## config.mk

```make
export PLATFORM = ihp-sg13g2
export DESIGN_NAME = dest_scoreboard_flat
export DESIGN_NICKNAME = d
export VERILOG_FILES = /design/src/rtl/dest_scoreboard_if.sv /design/src/rtl/dest_scoreboard.sv /design/src/flat_wrapper.sv
export SDC_FILE = /design/constraint.sdc
export NUM_CORES = 1
export LEC_CHECK = 0
export BUFFER_PORTS_ARGS = -buffer_cell sg13g2_buf_2
export CAP_MARGIN = 20
export CORE_MARGIN = 22
export CORE_UTILIZATION = 45
export DETAILED_ROUTE_END_ITERATION = 12
export PLACE_DENSITY = 0.74
export SYNTH_ARGS = -nofsm -noshare
export SYNTH_HDL_FRONTEND = slang
export SYNTH_SLANG_ARGS = --single-unit
```

## constraint.sdc

```tcl
create_clock -name clk -period 4.85 [get_ports clk]
set_input_delay 0.2425 -clock clk [delete_from_list [all_inputs] [get_ports clk]]
set_output_delay 0.2425 -clock clk [all_outputs]
set_load 0.01 [all_outputs]
```

## src/rtl/dest_scoreboard_if.sv

```systemverilog
// Issue/write-back bus between decode, write-back and the destination scoreboard.
// The master drives the instruction and retire fields; the slave returns the hazard status.
interface dest_scoreboard_if;
    logic        issue_valid;
    logic        issue_wen;
    logic [4:0]  issue_dest;
    logic [4:0]  src_a;
    logic [4:0]  src_b;
    logic        wb_valid;
    logic [4:0]  wb_dest;
    logic        issue_stall;
    logic [31:0] busy;
    logic [6:0]  pending_total;
    logic        err_underflow;

    modport master (
        output issue_valid, issue_wen, issue_dest, src_a, src_b, wb_valid, wb_dest,
        input  issue_stall, busy, pending_total, err_underflow
    );

    modport slave (
        input  issue_valid, issue_wen, issue_dest, src_a, src_b, wb_valid, wb_dest,
        output issue_stall, busy, pending_total, err_underflow
    );
endinterface

```

## src/rtl/dest_scoreboard.sv

```systemverilog
// Destination-register scoreboard: one saturating in-flight counter per architectural
// register, RAW/full stall generation at issue, and retire tracking at write-back.
module dest_scoreboard #(
    parameter int CNT_W = 2
) (
    input  logic              clk,
    input  logic              rst_n,
    dest_scoreboard_if.slave  sb
);
    localparam logic [CNT_W-1:0] CNT_MAX = '1;

    logic [31:0] busy;
    logic [31:0] full;
    logic        hz_a;
    logic        hz_b;
    logic        full_d;
    logic        issue_stall;
    logic        accept;
    logic        retire;
    logic        retire_ok;
    logic [6:0]  pending_total_d;
    logic [6:0]  pending_total_q;
    logic        err_underflow_d;
    logic        err_underflow_q;

    // Register 0 is hard-wired and never tracked.
    assign busy[0] = 1'b0;
    assign full[0] = 1'b0;

    genvar gi;
    generate
        for (gi = 1; gi < 32; gi++) begin : g_reg
            logic [CNT_W-1:0] cnt_d;
            logic [CNT_W-1:0] cnt_q;
            logic             inc;
            logic             dec;

            // Simultaneous issue and retire to the same register cancel out.
            always_comb begin
                inc   = accept && (sb.issue_dest == 5'(gi));
                dec   = retire && (sb.wb_dest == 5'(gi)) && (cnt_q != '0);
                cnt_d = cnt_q;
                if (inc && !dec) begin
                    cnt_d = cnt_q + CNT_W'(1);
                end else if (dec && !inc) begin
                    cnt_d = cnt_q - CNT_W'(1);
                end
            end

            always_ff @(posedge clk or negedge rst_n) begin
                if (!rst_n) begin
                    cnt_q <= '0;
                end else begin
                    cnt_q <= cnt_d;
                end
            end

            assign busy[gi] = (cnt_q != '0);
            assign full[gi] = (cnt_q == CNT_MAX);
        end
    endgenerate

    always_comb begin
        hz_a        = (sb.src_a != 5'd0) && busy[sb.src_a];
        hz_b        = (sb.src_b != 5'd0) && busy[sb.src_b];
        full_d      = sb.issue_wen && (sb.issue_dest != 5'd0) && full[sb.issue_dest];
        issue_stall = sb.issue_valid && (hz_a || hz_b || full_d);
        accept      = sb.issue_valid && !issue_stall && sb.issue_wen && (sb.issue_dest != 5'd0);
        retire      = sb.wb_valid && (sb.wb_dest != 5'd0);
        retire_ok   = retire && busy[sb.wb_dest];

        pending_total_d = pending_total_q;
        if (accept && !retire_ok) begin
            pending_total_d = pending_total_q + 7'd1;
        end else if (retire_ok && !accept) begin
            pending_total_d = pending_total_q - 7'd1;
        end

        err_underflow_d = err_underflow_q || (retire && !busy[sb.wb_dest]);
    end

    always_ff @(posedge clk or negedge rst_n) begin
        if (!rst_n) begin
            pending_total_q <= 7'd0;
            err_underflow_q <= 1'b0;
        end else begin
            pending_total_q <= pending_total_d;
            err_underflow_q <= err_underflow_d;
        end
    end

    assign sb.issue_stall   = issue_stall;
    assign sb.busy          = busy;
    assign sb.pending_total = pending_total_q;
    assign sb.err_underflow = err_underflow_q;
endmodule
```

## src/flat_wrapper.sv

```systemverilog
// flat-port wrapper written by rule: the top's interface ports become plain ports
module dest_scoreboard_flat 
#(
    parameter int CNT_W = 2
)
  (clk, rst_n, sb_issue_valid, sb_issue_wen, sb_issue_dest, sb_src_a, sb_src_b, sb_wb_valid, sb_wb_dest, sb_issue_stall, sb_busy, sb_pending_total, sb_err_underflow);
  dest_scoreboard_if sb_i ();
  input  logic clk;
  input  logic rst_n;
  input wire logic [$bits(sb_i.issue_valid)-1:0] sb_issue_valid;
  input wire logic [$bits(sb_i.issue_wen)-1:0] sb_issue_wen;
  input wire logic [$bits(sb_i.issue_dest)-1:0] sb_issue_dest;
  input wire logic [$bits(sb_i.src_a)-1:0] sb_src_a;
  input wire logic [$bits(sb_i.src_b)-1:0] sb_src_b;
  input wire logic [$bits(sb_i.wb_valid)-1:0] sb_wb_valid;
  input wire logic [$bits(sb_i.wb_dest)-1:0] sb_wb_dest;
  output wire logic [$bits(sb_i.issue_stall)-1:0] sb_issue_stall;
  output wire logic [$bits(sb_i.busy)-1:0] sb_busy;
  output wire logic [$bits(sb_i.pending_total)-1:0] sb_pending_total;
  output wire logic [$bits(sb_i.err_underflow)-1:0] sb_err_underflow;
  assign sb_i.issue_valid = sb_issue_valid;
  assign sb_i.issue_wen = sb_issue_wen;
  assign sb_i.issue_dest = sb_issue_dest;
  assign sb_i.src_a = sb_src_a;
  assign sb_i.src_b = sb_src_b;
  assign sb_i.wb_valid = sb_wb_valid;
  assign sb_i.wb_dest = sb_wb_dest;
  assign sb_issue_stall = sb_i.issue_stall;
  assign sb_busy = sb_i.busy;
  assign sb_pending_total = sb_i.pending_total;
  assign sb_err_underflow = sb_i.err_underflow;
  dest_scoreboard #(.CNT_W(CNT_W)) u_core (.clk(clk), .rst_n(rst_n), .sb(sb_i));
endmodule
```

==> results.txt, run 1 <==
* Status: finished with violations
- Violations in the final reports: fanout limit
- The first detailed-routing pass ran for 5 iterations.
* Clock slew seen by the registers of the worst setup and hold paths: 0.03 ns
- After clock tree synthesis, the setup repair step added 0 buffers.
* Post-synth top area share: 33.0%
- Vias after detailed routing: 5,798
- Final weighted congestion in routability-driven placement: 0.514
- Critical-path cell with the highest stage delay: sg13g2_nand4_1
- The analysis attributes to cell leakage a power of 0.772 uW.
- Along the worst path, the maximum fanout reaches 7.
* Largest net degree at the start of global routing: 17
- Number of nets in the layout: 859
- Timing analysis after detailed placement gives a worst setup slack of 2.27 ns.
- Number of antenna violations at the first check in global routing: 0
- Max-capacitance violation count: 0
* Post-layout util: 50.4%
* Chip Width: 196 um
- Clock latency on the worst-skew pair: 0.29 ns
- For this run, the number of Yosys warnings is 1.
* Cell class contributing the biggest share of worst-path delay: simple AND/OR/NAND/NOR gates
- By area the synthesized netlist is led by sg13g2_dfrbpq_1, sg13g2_mux4_1, sg13g2_nand2_1, sg13g2_o21ai_1, sg13g2_a21oi_1.
- For this run, the top clock speed supported by timing is 0.396 GHz.
- Worst IR drop on VDD: 2790 uV
* Overall global routing resource usage: 8.66%
- The clock drives 70 sinks.
* CTS tree: built
- The number of gates resized after CTS was 0.
- STA puts the critical path data required time at 5.02 ns.
- Fraction of layout cells with a size suffix above 1: 11.4%
- In this run the tightest slew margin relative to its limit is 79.5%.
- Count of hold-fix buffers inserted at cts: 0
- For this run, the register share of the synthesized area comes to 33.0%.
- Between clock sinks in the finished design, the worst skew comes to 0.00475 ns.
* Syn Inst Count: 758
- Via count of the first global-routing pass: 5,504
* Final worst-path cycle share: 52.1%
- Port buffering added 64 buffers.
* Count of endpoints failing hold in the final timing report: 0
* Slowest cell delay on critical path: 0.35 ns
* Die outline area: 0.0384 mm^2
- Detailed Place HPWL: 19,800 um
* Cell accounting for the most synthesized area: sg13g2_dfrbpq_1
- STA puts the critical path data arrival time at 2.70 ns.
* Post-detailed-route count of antenna-violating nets: 0
* Area growth from synthesis to final layout: 11.1%
* Core box area: 0.0229 mm^2
- Kind of end point of the critical path: register
- In this run the mean area of a mapped cell was 13.7 um^2.
- The commonest cells after synthesis are sg13g2_nand2_1, sg13g2_inv_1, sg13g2_dfrbpq_1.
- Total power after layout: 2170 uW
- The detailed router finished its first iteration with 378 violations.
- Global-route wire length before repair: 38,100 um
- For this configuration, the core starts out at a cell density of 45.4%.
- Worst setup path class: register to register
* Cell row count: 40
- Final setup violating endpoints: 0
* Max-fanout violation count: 1
- Total standard cell area after synthesis: 0.0104 mm^2
* Number of synthesized register bits: 70
- Syn nets: 783
- Nature of the critical path startpoint: register
* Maximum count of clock buffers along a single path: 2
* Power per cell area: 188 mW/mm^2
- At the pin with the least slew margin, the transition time is 0.515 ns.
- Library cell appearing most often on the critical path: sg13g2_buf_1
- Via count normalized by instance count: 6.89
* Residual DRC: 0
* Setup repair after global routing missed its margin: false
- WL per Instance: 29.7 um
- The number of buffers and inverters on the critical path is 3.
- Clock tree synthesis selected as its root buffer the cell sg13g2_buf_8.
- For this run the aggregate overflow at the end of global routing stands at 0.
- Maximum level of the CTS H-tree: 4
- Final-layout setup total negative slack: 0 ns
* Number of ports placed on the die boundary: 66
- Final Slew Violations: 0
- Counting the buffers created by CTS gives 17.
- Class of the tightest hold or removal check: primary input to async pin
- The most used flip-flop cell after synthesis is sg13g2_dfrbpq_1.
- Post-layout worst setup margin: 2.32 ns
* Most common cell in the synthesized netlist: sg13g2_nand2_1
- Vertical die dimension: 196 um
* Critical-path cell list: nor2_1 -> mux4_1 -> or3_1 -> and4_1 -> nand4_1 -> nor3_2 -> buf_1 -> buf_1 -> buf_1 -> nand4_1 -> nand3_1
* Number of library cell types mapped by synthesis: 35
* N_diodes: 0
- Final worst path period need: 2.53 ns
- DRT Wirelength: 25,000 um
- The design received a total of 0 well taps at floorplan.
==> state kept, by name (all words and copies together) (netlist names) <==
| name | cells |
|---|---|
| u_core.sb.pending_total | 7 |
| u_core.g.cnt_q | 62 |
| u_core.sb.err_underflow | 1 |
==> metrics by stage <==
| stage | std cells | hold WS, ns | area [um^2] |
|---|---|---|---|
| 2_1_floorplan | 758 | 0.284 | 10400 |
| 3_3_place_gp | 815 | 0.276 | 10800 |
| 3_5_place_dp | 815 | 0.275 | 10800 |
| 4_1_cts | 842 | 0.138 | 11600 |
| 5_1_grt | 842 | 0.134 | 11600 |
| 6_report | 842 | 0.156 | 11600 |
==> where the power goes <==
part | switching [uW] | total [uW] | internal, uW
Combinational | 256 | 457 | 201
Sequential | 85.5 | 1000 | 917
Clock | 212 | 712 | 499
==> worst paths after layout <==
kind	end	cells past startpoint	slack [ns]	from
worst min-delay path	u_core.sb.pending_total[5]$_DFFE_PN0P_	1	0.16	rst_n
min in group clk	u_core.sb.err_underflow$_DFF_PN0_	3	0.17	sb_wb_valid
worst min register to register	u_core.sb.err_underflow$_DFF_PN0_	2	0.28	u_core.sb.err_underflow$_DFF_PN0_
worst max-delay path	u_core.g_reg[26].cnt_q[1]$_DFFE_PN0P_	11	2.32	u_core.g_reg[8].cnt_q[0]$_DFFE_PN0P_
worst max register to register	u_core.g_reg[26].cnt_q[1]$_DFFE_PN0P_	11	2.32	u_core.g_reg[8].cnt_q[0]$_DFFE_PN0P_
max in group asynchronous	u_core.g_reg[10].cnt_q[1]$_DFFE_PN0P_	6	3.43	rst_n
==> cell families after synthesis <==
family / count (synthesis) / synth area share (%)
compound gates: 127 / 11.8
xor+xnor: 39 / 5.44
buf+inv: 127 / 9.28
flops: 70 / 33.0
mux: 30 / 8.49
other cells: 1 / 0.0697
simple gates: 364 / 32.0
==> routing by layer <==
metal | track usage (%) | wire (um) | vias to the layer above
Metal1 | - | - | 2842
Metal4 | 0.520 | 2050 | 6
Metal2 | 21.4 | 11800 | 2626
Metal5 | 0 | 31 | -
Metal3 | 13.7 | 11100 | 324
==> layout by cell type (no fill, tap or decap), types with 20 or more instances in the layout <==
| cell type | instances |
|---|---|
| sg13g2_a21oi_1 | 49 |
| sg13g2_and2_1 | 21 |
| sg13g2_and3_1 | 20 |
| sg13g2_buf_1 | 43 |
| sg13g2_buf_2 | 64 |
| sg13g2_dfrbpq_1 | 70 |
| sg13g2_inv_1 | 86 |
| sg13g2_nand2_1 | 86 |
| sg13g2_nand3_1 | 48 |
| sg13g2_nand4_1 | 36 |
| sg13g2_nor2_1 | 52 |
| sg13g2_nor3_1 | 41 |
| sg13g2_o21ai_1 | 55 |
| sg13g2_xor2_1 | 28 |
==> cell type report <==
type	count	area (um^2)
multi-input combinational	560	6010
clock buffer	17	749
fill	1342	11400
tie	1	7.26
sequential	70	3430
inverter	77	421
clock inverter	10	54.4
timing repair buffer	107	893
Note: power is estimated with default switching activity, not from simulation.
==> run 2, diff against run 1 <==
ABC_AREA = 1   (was not set)
clock period = 2.4 ns   (was 4.85 ns; I/O delays follow)
==> results.txt, run 2 <==
- The ratio of routed vias to standard cells is 5.77 (-16%).
- Simple-gate share of the synthesized area: 38.7% (+6.8 points)
- In this run the most used layer during global routing was Metal2.
- The total of hold buffers inserted after clock tree synthesis was 0 (unchanged).
- Number of nets in the layout: 985 (+15%)
* Largest family of logic cells by synthesized area: simple AND/OR/NAND/NOR gates
- For this design, the slowest cell found on the critical path is sg13g2_nor3_2.
- The global routing Metal4 resource utilization is 0.219% (-0.30 points).
- The aggregate routed wire length came to 23,400 um (-6.2%).
- Walking the worst path, the cells encountered are nor2_2 -> inv_1 -> nand2_1 -> nor2b_1 -> nand2_1 -> nand3_1 -> nand3_1 -> nand2_1 -> nand2_2 -> nor3_2 -> nand2_1 -> inv_2 -> buf_1 -> buf_1 -> a21o_1 -> nand2_1 -> xor2_1.
- Xor and xnor fraction of the mapped netlist area: 5.40% (-0.035 points)
* WL per Instance: 24.2 um (-18%)
- GR Layer Usage Metal2: 19.2% (-2.2 points)
- The clock-pin transition on the worst setup and hold timing paths came to 0.03 ns (about the same).
* Largest fanout on the critical path: 8 (+1)
* Inserted Clock Buffers: 17 (unchanged)
* Library cell appearing most often on the critical path: sg13g2_nand2_1
- The flip-flop count of the largest register after layout was 62 (unchanged).
* Count of TritonRoute iterations in the first routing pass: 4 (-1)
- The unique cell type count in the Yosys netlist came to 30 (-14%).
- Most common cell in the synthesized netlist: sg13g2_nand2_1
- The placeable core region is 0.0230 mm^2 (+0.32%).
* Worst IR drop on VDD: 75,900 uV (+2600%)
* List of most frequent post-synthesis cells: sg13g2_nand2_1, sg13g2_inv_1, sg13g2_nor2_1
- Data required time of the critical path: 2.57 ns (-2.45 ns)
- The wire length of the first global-routing pass is 35,700 um (-6.3%).
- Critical path data arrival time: 2.22 ns (-0.48 ns)
- Residual DRC: 0 (unchanged)
* N_diodes: 0 (unchanged)
- The slew at the pin closest to its max-slew limit was 0.311 ns (-0.204 ns).
- Nature of the critical path startpoint: register
* Status: finished with violations
- Setup Buffers After CTS: 0 (unchanged)
* Static leakage: 0.752 uW (-2.6%)
* Metal3 global-route usage: 14.0% (+0.40 points)
* Count of buffering cells on the critical path with inverters included: 4 (+1)
- The number of hold violations in the final report was 0 (unchanged).
- Total number of clock tree sinks: 70 (unchanged)
* Most common cell after layout, fill and taps aside: sg13g2_nand2_1
- Commonest non-fill, non-tap cells in the layout: sg13g2_nand2_1, sg13g2_inv_1, sg13g2_nor2_1, sg13g2_dfrbpq_1, sg13g2_buf_2
- Area growth from synthesis to final layout: 13.4%
- The floorplan die height was 197 um (+0.25%).
- The number of tap instances came to 0 (unchanged).
- Kind of end point of the critical path: register
- Setup repair after global routing missed its margin: false
- The total via count after detailed routing came to 5,587 (-3.6%).
- Remaining max-slew budget at the tightest pin: 87.6% (+8.1 points)
* Largest net degree at the start of global routing: 17 (unchanged)
- The number of I/O pins came to 66 (unchanged).
- The net count after synthesis came to 889 (+14%).
- In this run the clock root is driven by a sg13g2_buf_8.
- u_core.g.cnt_q holds more flip-flops than any other register.
- Final weighted congestion in routability-driven placement: 0.518 (+0.62%)
* Synth top area cells: sg13g2_dfrbpq_1, sg13g2_nand2_1, sg13g2_nor2_1, sg13g2_inv_1, sg13g2_nand3_1
- Primary FF master, synth: sg13g2_dfrbpq_1
* Worst setup path class: register to register
* Syn Inst Count: 864 (+14%)
* Warnings, synthesis: 1 (unchanged)
* Overall global routing resource usage: 8.23% (-0.43 points)
- Of all cell types, the one taking the most synthesized area is sg13g2_dfrbpq_1.
- The placed cell area is 0.0111 mm^2 (+2.8%).
- Maximum clock skew at final layout: 0.0251 ns (+0.0203 ns)
- Chip Width: 197 um (+0.25%)
* Iteration-0 DRC Markers: 238 (-37%)
* Starting density of the core: 45.5% (+0.15 points)
- The number of instances resized during post-cts repair was 0 (unchanged).
- The total power divided by cell area was 489 mW/mm^2 (+160%).
- Dpl cells: 940 (+15%)
- The number of max-fanout violations in the final report is 1 (unchanged).
- Post-detailed-route count of antenna-violating nets: 0 (unchanged)
* GRT Residual Overflow: 0 (unchanged)
- Maximum count of clock buffers along a single path: 2 (unchanged)
- Broken down by cell family, the worst path's largest delay share belongs to simple AND/OR/NAND/NOR gates.
- The setup total negative slack is 0 ns (unchanged).
- The final reports fail on fanout limit.
* Cell row count: 40 (unchanged)
- The register bit total from synthesis was 70 (unchanged).
* Via count of the first global-routing pass: 5,472 (-0.58%)
- Mux share of post-synthesis cell area: 3.29% (-5.2 points)
- The final period utilization came to 85.4% (+33 points).
- The number of port buffers came to 64 (unchanged).
- The share of the yosys chip area belonging to registers is 32.7% (-0.21 points).
* Maximum level of the CTS H-tree: 4 (unchanged)
- Post-route non-filler standard cell count: 968 (+15%)
- Number of antenna violations at the first check in global routing: 0 (unchanged)
* Total standard cell area after synthesis: 0.0105 mm^2 (+0.65%)
* Area fraction in compound gates after synthesis: 10.7% (-1.1 points)
- Clock latency on the worst-skew pair: 0.31 ns (+0.02 ns)
* Final worst path period need: 2.05 ns (-0.478 ns)
* Slowest cell delay on critical path: 0.21 ns (-0.14 ns)
* Final Slew Violations: 0 (unchanged)
- TritonCTS built the clock tree.
* Detailed Place HPWL: 19,600 um (-0.93%)
* Layout fillers: 1,409 (+5.0%)
- Fmax: 0.488 GHz (+23%)
- The tightest min-delay check is of the primary input to register type.
* Final setup violating endpoints: 0 (unchanged)
- Average footprint of a synthesized cell: 12.1 um^2 (-12%)
- The final standard cell area without fillers was 0.0119 mm^2 (+2.7%).
- Max-capacitance violation count: 0 (unchanged)
- The proportion of layout cells with a drive suffix above 1 is 20.0% (+8.6 points).
- Post-synth top area share: 32.7% (-0.21 points)
- Die outline area: 0.0386 mm^2 (+0.50%)
run 2: cell types whose count changed in the layout (fill, tap and decap cells not counted), moves of 16 or more:
cell	before	now
sg13g2_nor2_2	5	46
sg13g2_mux4_1	17	0
sg13g2_nor2_1	52	97
sg13g2_nand4_1	36	0
sg13g2_nand2_2	3	32
sg13g2_nor3_1	41	14
sg13g2_inv_1	86	116
sg13g2_a21o_1	3	19
sg13g2_and3_1	20	0
sg13g2_nand2_1	86	186
sg13g2_buf_1	43	23
sg13g2_and2_1	21	0
run 2: logic make-up after synthesis:
logic type | count (synthesis)
compound gates | 114
xor+xnor | 39
buf+inv | 140
flops | 70
mux | 19
other cells | 1
simple gates | 481
run 2: through the flow:
stage	hold WS, ns	setup slack (ns)	utilization [%]	power (uW)
4_1_cts	0.0499	0.409	51.6	5860
5_1_grt	0.144	0.150	51.6	6160
3_3_place_gp	0.268	0.372	48.1	4370
6_report	0.154	0.350	51.6	5810
3_5_place_dp	0.273	0.332	48.1	4400
2_1_floorplan	0.217	0.811	-	3750
run 2: worst register-to-register path, stage delays in order (launching register included):
cell and delay (ns):
sg13g2_dfrbpq_1 0.20, sg13g2_nor2_2 0.12, sg13g2_inv_1 0.10, sg13g2_nand2_1 0.05, sg13g2_nor2b_1 0.10, sg13g2_nand2_1 0.06, sg13g2_nand3_1 0.05, sg13g2_nand3_1 0.08
sg13g2_nand2_1 0.07, sg13g2_nand2_2 0.07, sg13g2_nor3_2 0.21, sg13g2_nand2_1 0.11, sg13g2_inv_2 0.10, sg13g2_buf_1 0.16, sg13g2_buf_1 0.13, sg13g2_a21o_1 0.13
sg13g2_nand2_1 0.08, sg13g2_xor2_1 0.10
run 2: worst paths after layout:
kind / from / to / slack [ns] / cells past startpoint
setup / recovery: u_core.g_reg[29].cnt_q[0]$_DFFE_PN0P_ / u_core.g_reg[20].cnt_q[0]$_DFFE_PN0P_ / 0.35 / 17
hold / removal: sb_wb_valid / u_core.sb.err_underflow$_DFF_PN0_ / 0.15 / 4
setup reg to reg: u_core.g_reg[29].cnt_q[0]$_DFFE_PN0P_ / u_core.g_reg[20].cnt_q[0]$_DFFE_PN0P_ / 0.35 / 17
hold reg to reg: u_core.sb.pending_total[6]$_DFFE_PN0P_ / u_core.sb.pending_total[6]$_DFFE_PN0P_ / 0.28 / 1
max in group asynchronous: rst_n / u_core.sb.pending_total[6]$_DFFE_PN0P_ / 1.45 / 4
min in group asynchronous: rst_n / u_core.g_reg[16].cnt_q[0]$_DFFE_PN0P_ / 0.42 / 2
run 2: area by class of cell:
type / count / area, um^2 / area share (%)
inverters: 128 / 769 / 6.48
repair buffers: 89 / 773 / 6.51
tie cells: 1 / 7.26 / 0.0611
clock inverters: 10 / 54.4 / 0.458
clock buffers: 17 / 749 / 6.31
multi-input cells: 653 / 6090 / 51.3
flip-flops and latches: 70 / 3430 / 28.9
run 2: per-layer routing:
metal   vias up  routed length (um)
Metal3      128               11000
Metal5        -                   0
Metal4        0                 874
Metal2     2498               11600
Metal1     2961                   -
run 2: report_power, final:
part           internal (uW)  switching [uW]
combinational            777            1050
sequential              2270             290
clock                   1010             413
total                   4050            1760
==> run 3, diff against run 2 <==
REMOVE_ABC_BUFFERS = 1   (was not set)
==> results.txt, run 3 (synthesized netlist as in run 2, its figures left out) <==
- Number of antenna violations at the first check in global routing: 0 (unchanged)
* Core box area: 0.0230 mm^2 (unchanged)
- The total power divided by cell area was 489 mW/mm^2 (about the same).
* Number of ports placed on the die boundary: 66 (unchanged)
* Slowest cell delay on critical path: 0.20 ns (about the same)
- Largest register FFs: 62 (unchanged)
- Dpl cells: 941 (+0.11%)
* N_diodes: 0 (unchanged)
- The setup total negative slack is 0 ns (unchanged).
- Residual DRC: 0 (unchanged)
- The number of max-fanout violations in the final report is 1 (unchanged).
- Metal4 wirelength from detailed routing: 1330 um (+52%)
* Final setup violating endpoints: 0 (unchanged)
- Status: finished with violations
- Worst setup path class: register to register
- Overall global routing resource usage: 8.38% (+0.15 points)
* Maximum clock skew at final layout: 0.0261 ns (+0.00103 ns)
* Violations in the final reports: fanout limit
- Uppermost layer routed: Metal5
- Metal2 routed wirelength after detailed routing: 11,500 um (-0.45%)
- The slew at the pin closest to its max-slew limit came to 0.269 ns (-0.0415 ns).
- CTS tree: built
- Setup repair after global routing missed its margin: false
- CTS Root Cell: sg13g2_buf_8
- The worst setup path is captured at a register.
* Setup Buffers After CTS: 0 (unchanged)
- The part of the power in registers came to 44.0% (about the same).
- Inserted Clock Buffers: 17 (unchanged)
- The floorplan die height was 197 um (unchanged).
- The tightest min-delay check is of the primary input to register type.
- Ranked by flip-flop count, first place goes to u_core.g.cnt_q.
- The proportion of layout cells with a drive suffix above 1 came to 19.9% (-0.12 points).
- The layout overhead on the synthesized area came to 13.4% (about the same).
- The total iterations of the first detailed-routing run came to 5 (+1).
- Cell row count: 40 (unchanged)
* Die outline area: 0.0386 mm^2 (unchanged)
- The number of DRC markers after the initial detailed-route iteration is 310 (+30%).
* Chip Width: 197 um (unchanged)
- Max-capacitance violation count: 0 (unchanged)
- The number of port buffers is 64 (unchanged).
- Final worst path period need: 1.95 ns (-0.0985 ns)
- The required time of the critical path is 2.57 ns (about the same).
- Worst IR drop on VDD: 13,100 uV (-83%)
- The count of pins over their slew limit is 0 (unchanged).
- The total clock sinks came to 70 (unchanged).
- The data arrival time of the critical path came to 2.12 ns (-0.10 ns).
* Most common cell after layout, fill and taps aside: sg13g2_nand2_1
- Post-route non-filler standard cell count: 969 (+0.10%)
* Clock latency on the worst-skew pair: 0.32 ns (about the same)
- Final weighted congestion in routability-driven placement: 0.595 (+15%)
- The effective utilization at floorplan is 45.5% (unchanged).
* WL per Instance: 24.6 um (+1.6%)
- Largest fanout on the critical path: 8 (unchanged)
* Critical-path cell with the highest stage delay: sg13g2_dfrbpq_1
- Counting stages on the worst path, the most repeated cell is sg13g2_nand2_1.
* Maximum level of the CTS H-tree: 4 (unchanged)
* Switching share of power: 30.3% (+0.052 points)
* Post-detailed-route count of antenna-violating nets: 0 (unchanged)
* Clock slew seen by the registers of the worst setup and hold paths: 0.03 ns (about the same)
- Count of endpoints failing hold in the final timing report: 0 (unchanged)
- The remaining global-route overflow came to 0 (unchanged).
- The net total in the final layout came to 986 (+0.10%).
- Cell internal pwr: 4050 uW (about the same)
* Critical-path cell list: nor2_2 -> inv_1 -> nand2_1 -> nor2b_1 -> nand2_1 -> nand3_1 -> nand3_1 -> nand2_1 -> nand2_2 -> nor3_2 -> nand2_1 -> inv_2 -> buf_1 -> a21oi_1 -> nand2b_1 -> xor2_1
- The worst slew margin relative to its limit was 89.3% (+1.7 points).
- Global-route wire length before repair: 36,300 um (+1.7%)
- The clock network fraction of total power came to 24.7% (+0.2 points).
* Commonest non-fill, non-tap cells in the layout: sg13g2_nand2_1, sg13g2_inv_1, sg13g2_nor2_1, sg13g2_dfrbpq_1, sg13g2_buf_2
- The number of global-route vias before repair was 5,588 (+2.1%).
- The total via count after detailed routing was 5,710 (+2.2%).
* Detailed-routed wire length on Metal3: 10,900 um (-0.28%)
* Via count normalized by instance count: 5.89 (+2.1%)
* Combinational group share of total power: 31.3% (-0.2 points)
- Fmax: 0.512 GHz (+5.1%)
- Final worst-path cycle share: 81.3% (-4.1 points)
* DRT Wirelength: 23,800 um (+1.7%)
* Detailed Place HPWL: 19,700 um (+0.57%)
- Static leakage: 0.754 uW (+0.32%)
- The largest net degree at the start of global routing was 17 (unchanged).
* Maximum count of clock buffers along a single path: 2 (unchanged)
- STA classifies the critical path startpoint as a register.
- The number of tap instances was 0 (unchanged).
- Net Switching: 1760 uW (+0.25%)
==> run 3: layout make-up <==
cell class	count	area (um^2)
timing repair buffer	90	778
tie	1	7.26
fill	1398	11100
inverter	128	769
sequential	70	3430
clock inverter	10	54.4
multi-input combinational	653	6090
clock buffer	17	749
==> run 3: stage by stage <==
step	hold slack, ns	power [uW]	setup WS, ns	area [um^2]	util [%]
after floorplan	0.217	3740	0.811	10300	-
after global placement	0.271	4370	0.363	11100	48.1
final	0.163	5810	0.449	11900	51.6
after detailed placement	0.272	4400	0.321	11100	48.1
after CTS	0.0433	5860	0.449	11900	51.6
after global routing	0.188	6160	0.184	11900	51.6
==> run 3: final timing paths <==
path,startpoint,to,slack (ns),cells after the start
setup / recovery,u_core.g_reg[29].cnt_q[0]$_DFFE_PN0P_,u_core.g_reg[19].cnt_q[0]$_DFFE_PN0P_,0.45,16
min in group asynchronous,rst_n,u_core.g_reg[18].cnt_q[1]$_DFFE_PN0P_,0.41,2
setup reg to reg,u_core.g_reg[29].cnt_q[0]$_DFFE_PN0P_,u_core.g_reg[19].cnt_q[0]$_DFFE_PN0P_,0.45,16
hold reg to reg,u_core.sb.pending_total[6]$_DFFE_PN0P_,u_core.sb.pending_total[6]$_DFFE_PN0P_,0.28,1
hold / removal,sb_wb_valid,u_core.sb.err_underflow$_DFF_PN0_,0.16,4
max in group asynchronous,rst_n,u_core.g_reg[24].cnt_q[1]$_DFFE_PN0P_,1.27,5
==> run 3: power groups by stage <==
stage	sequential (uW)	clock [uW]	combinational [uW]
finish	2560	1440	1820
global route	2610	1520	2030
CTS	2570	1450	1840
detailed placement	2580	0	1820
global placement	2560	0	1800
floorplan	2520	0	1220
==> run 3: critical path: cells and delay by family, from the launching register on <==
kind,cells,cell delay (ns)
and+or+nand+nor,11,1.01
xor gates and xnor gates,1,0.11
buffers and inverters,3,0.39
AOI/OAI and AO/OA,1,0.11
DFF,1,0.20
==> run 3: routing by layer <==
layer,GRT usage [%],vias to the layer above
Metal5,0,-
Metal4,0.0691,2
Metal3,14.1,173
Metal2,20.0,2568
Metal1,-,2967
==> run 3: repair_timing <==
item | 4_1_cts | 5_1_grt
endpoints found under the hold margin | 0 | 4
hold buffers | 0 | 1
gates resized for setup | 0 | 0
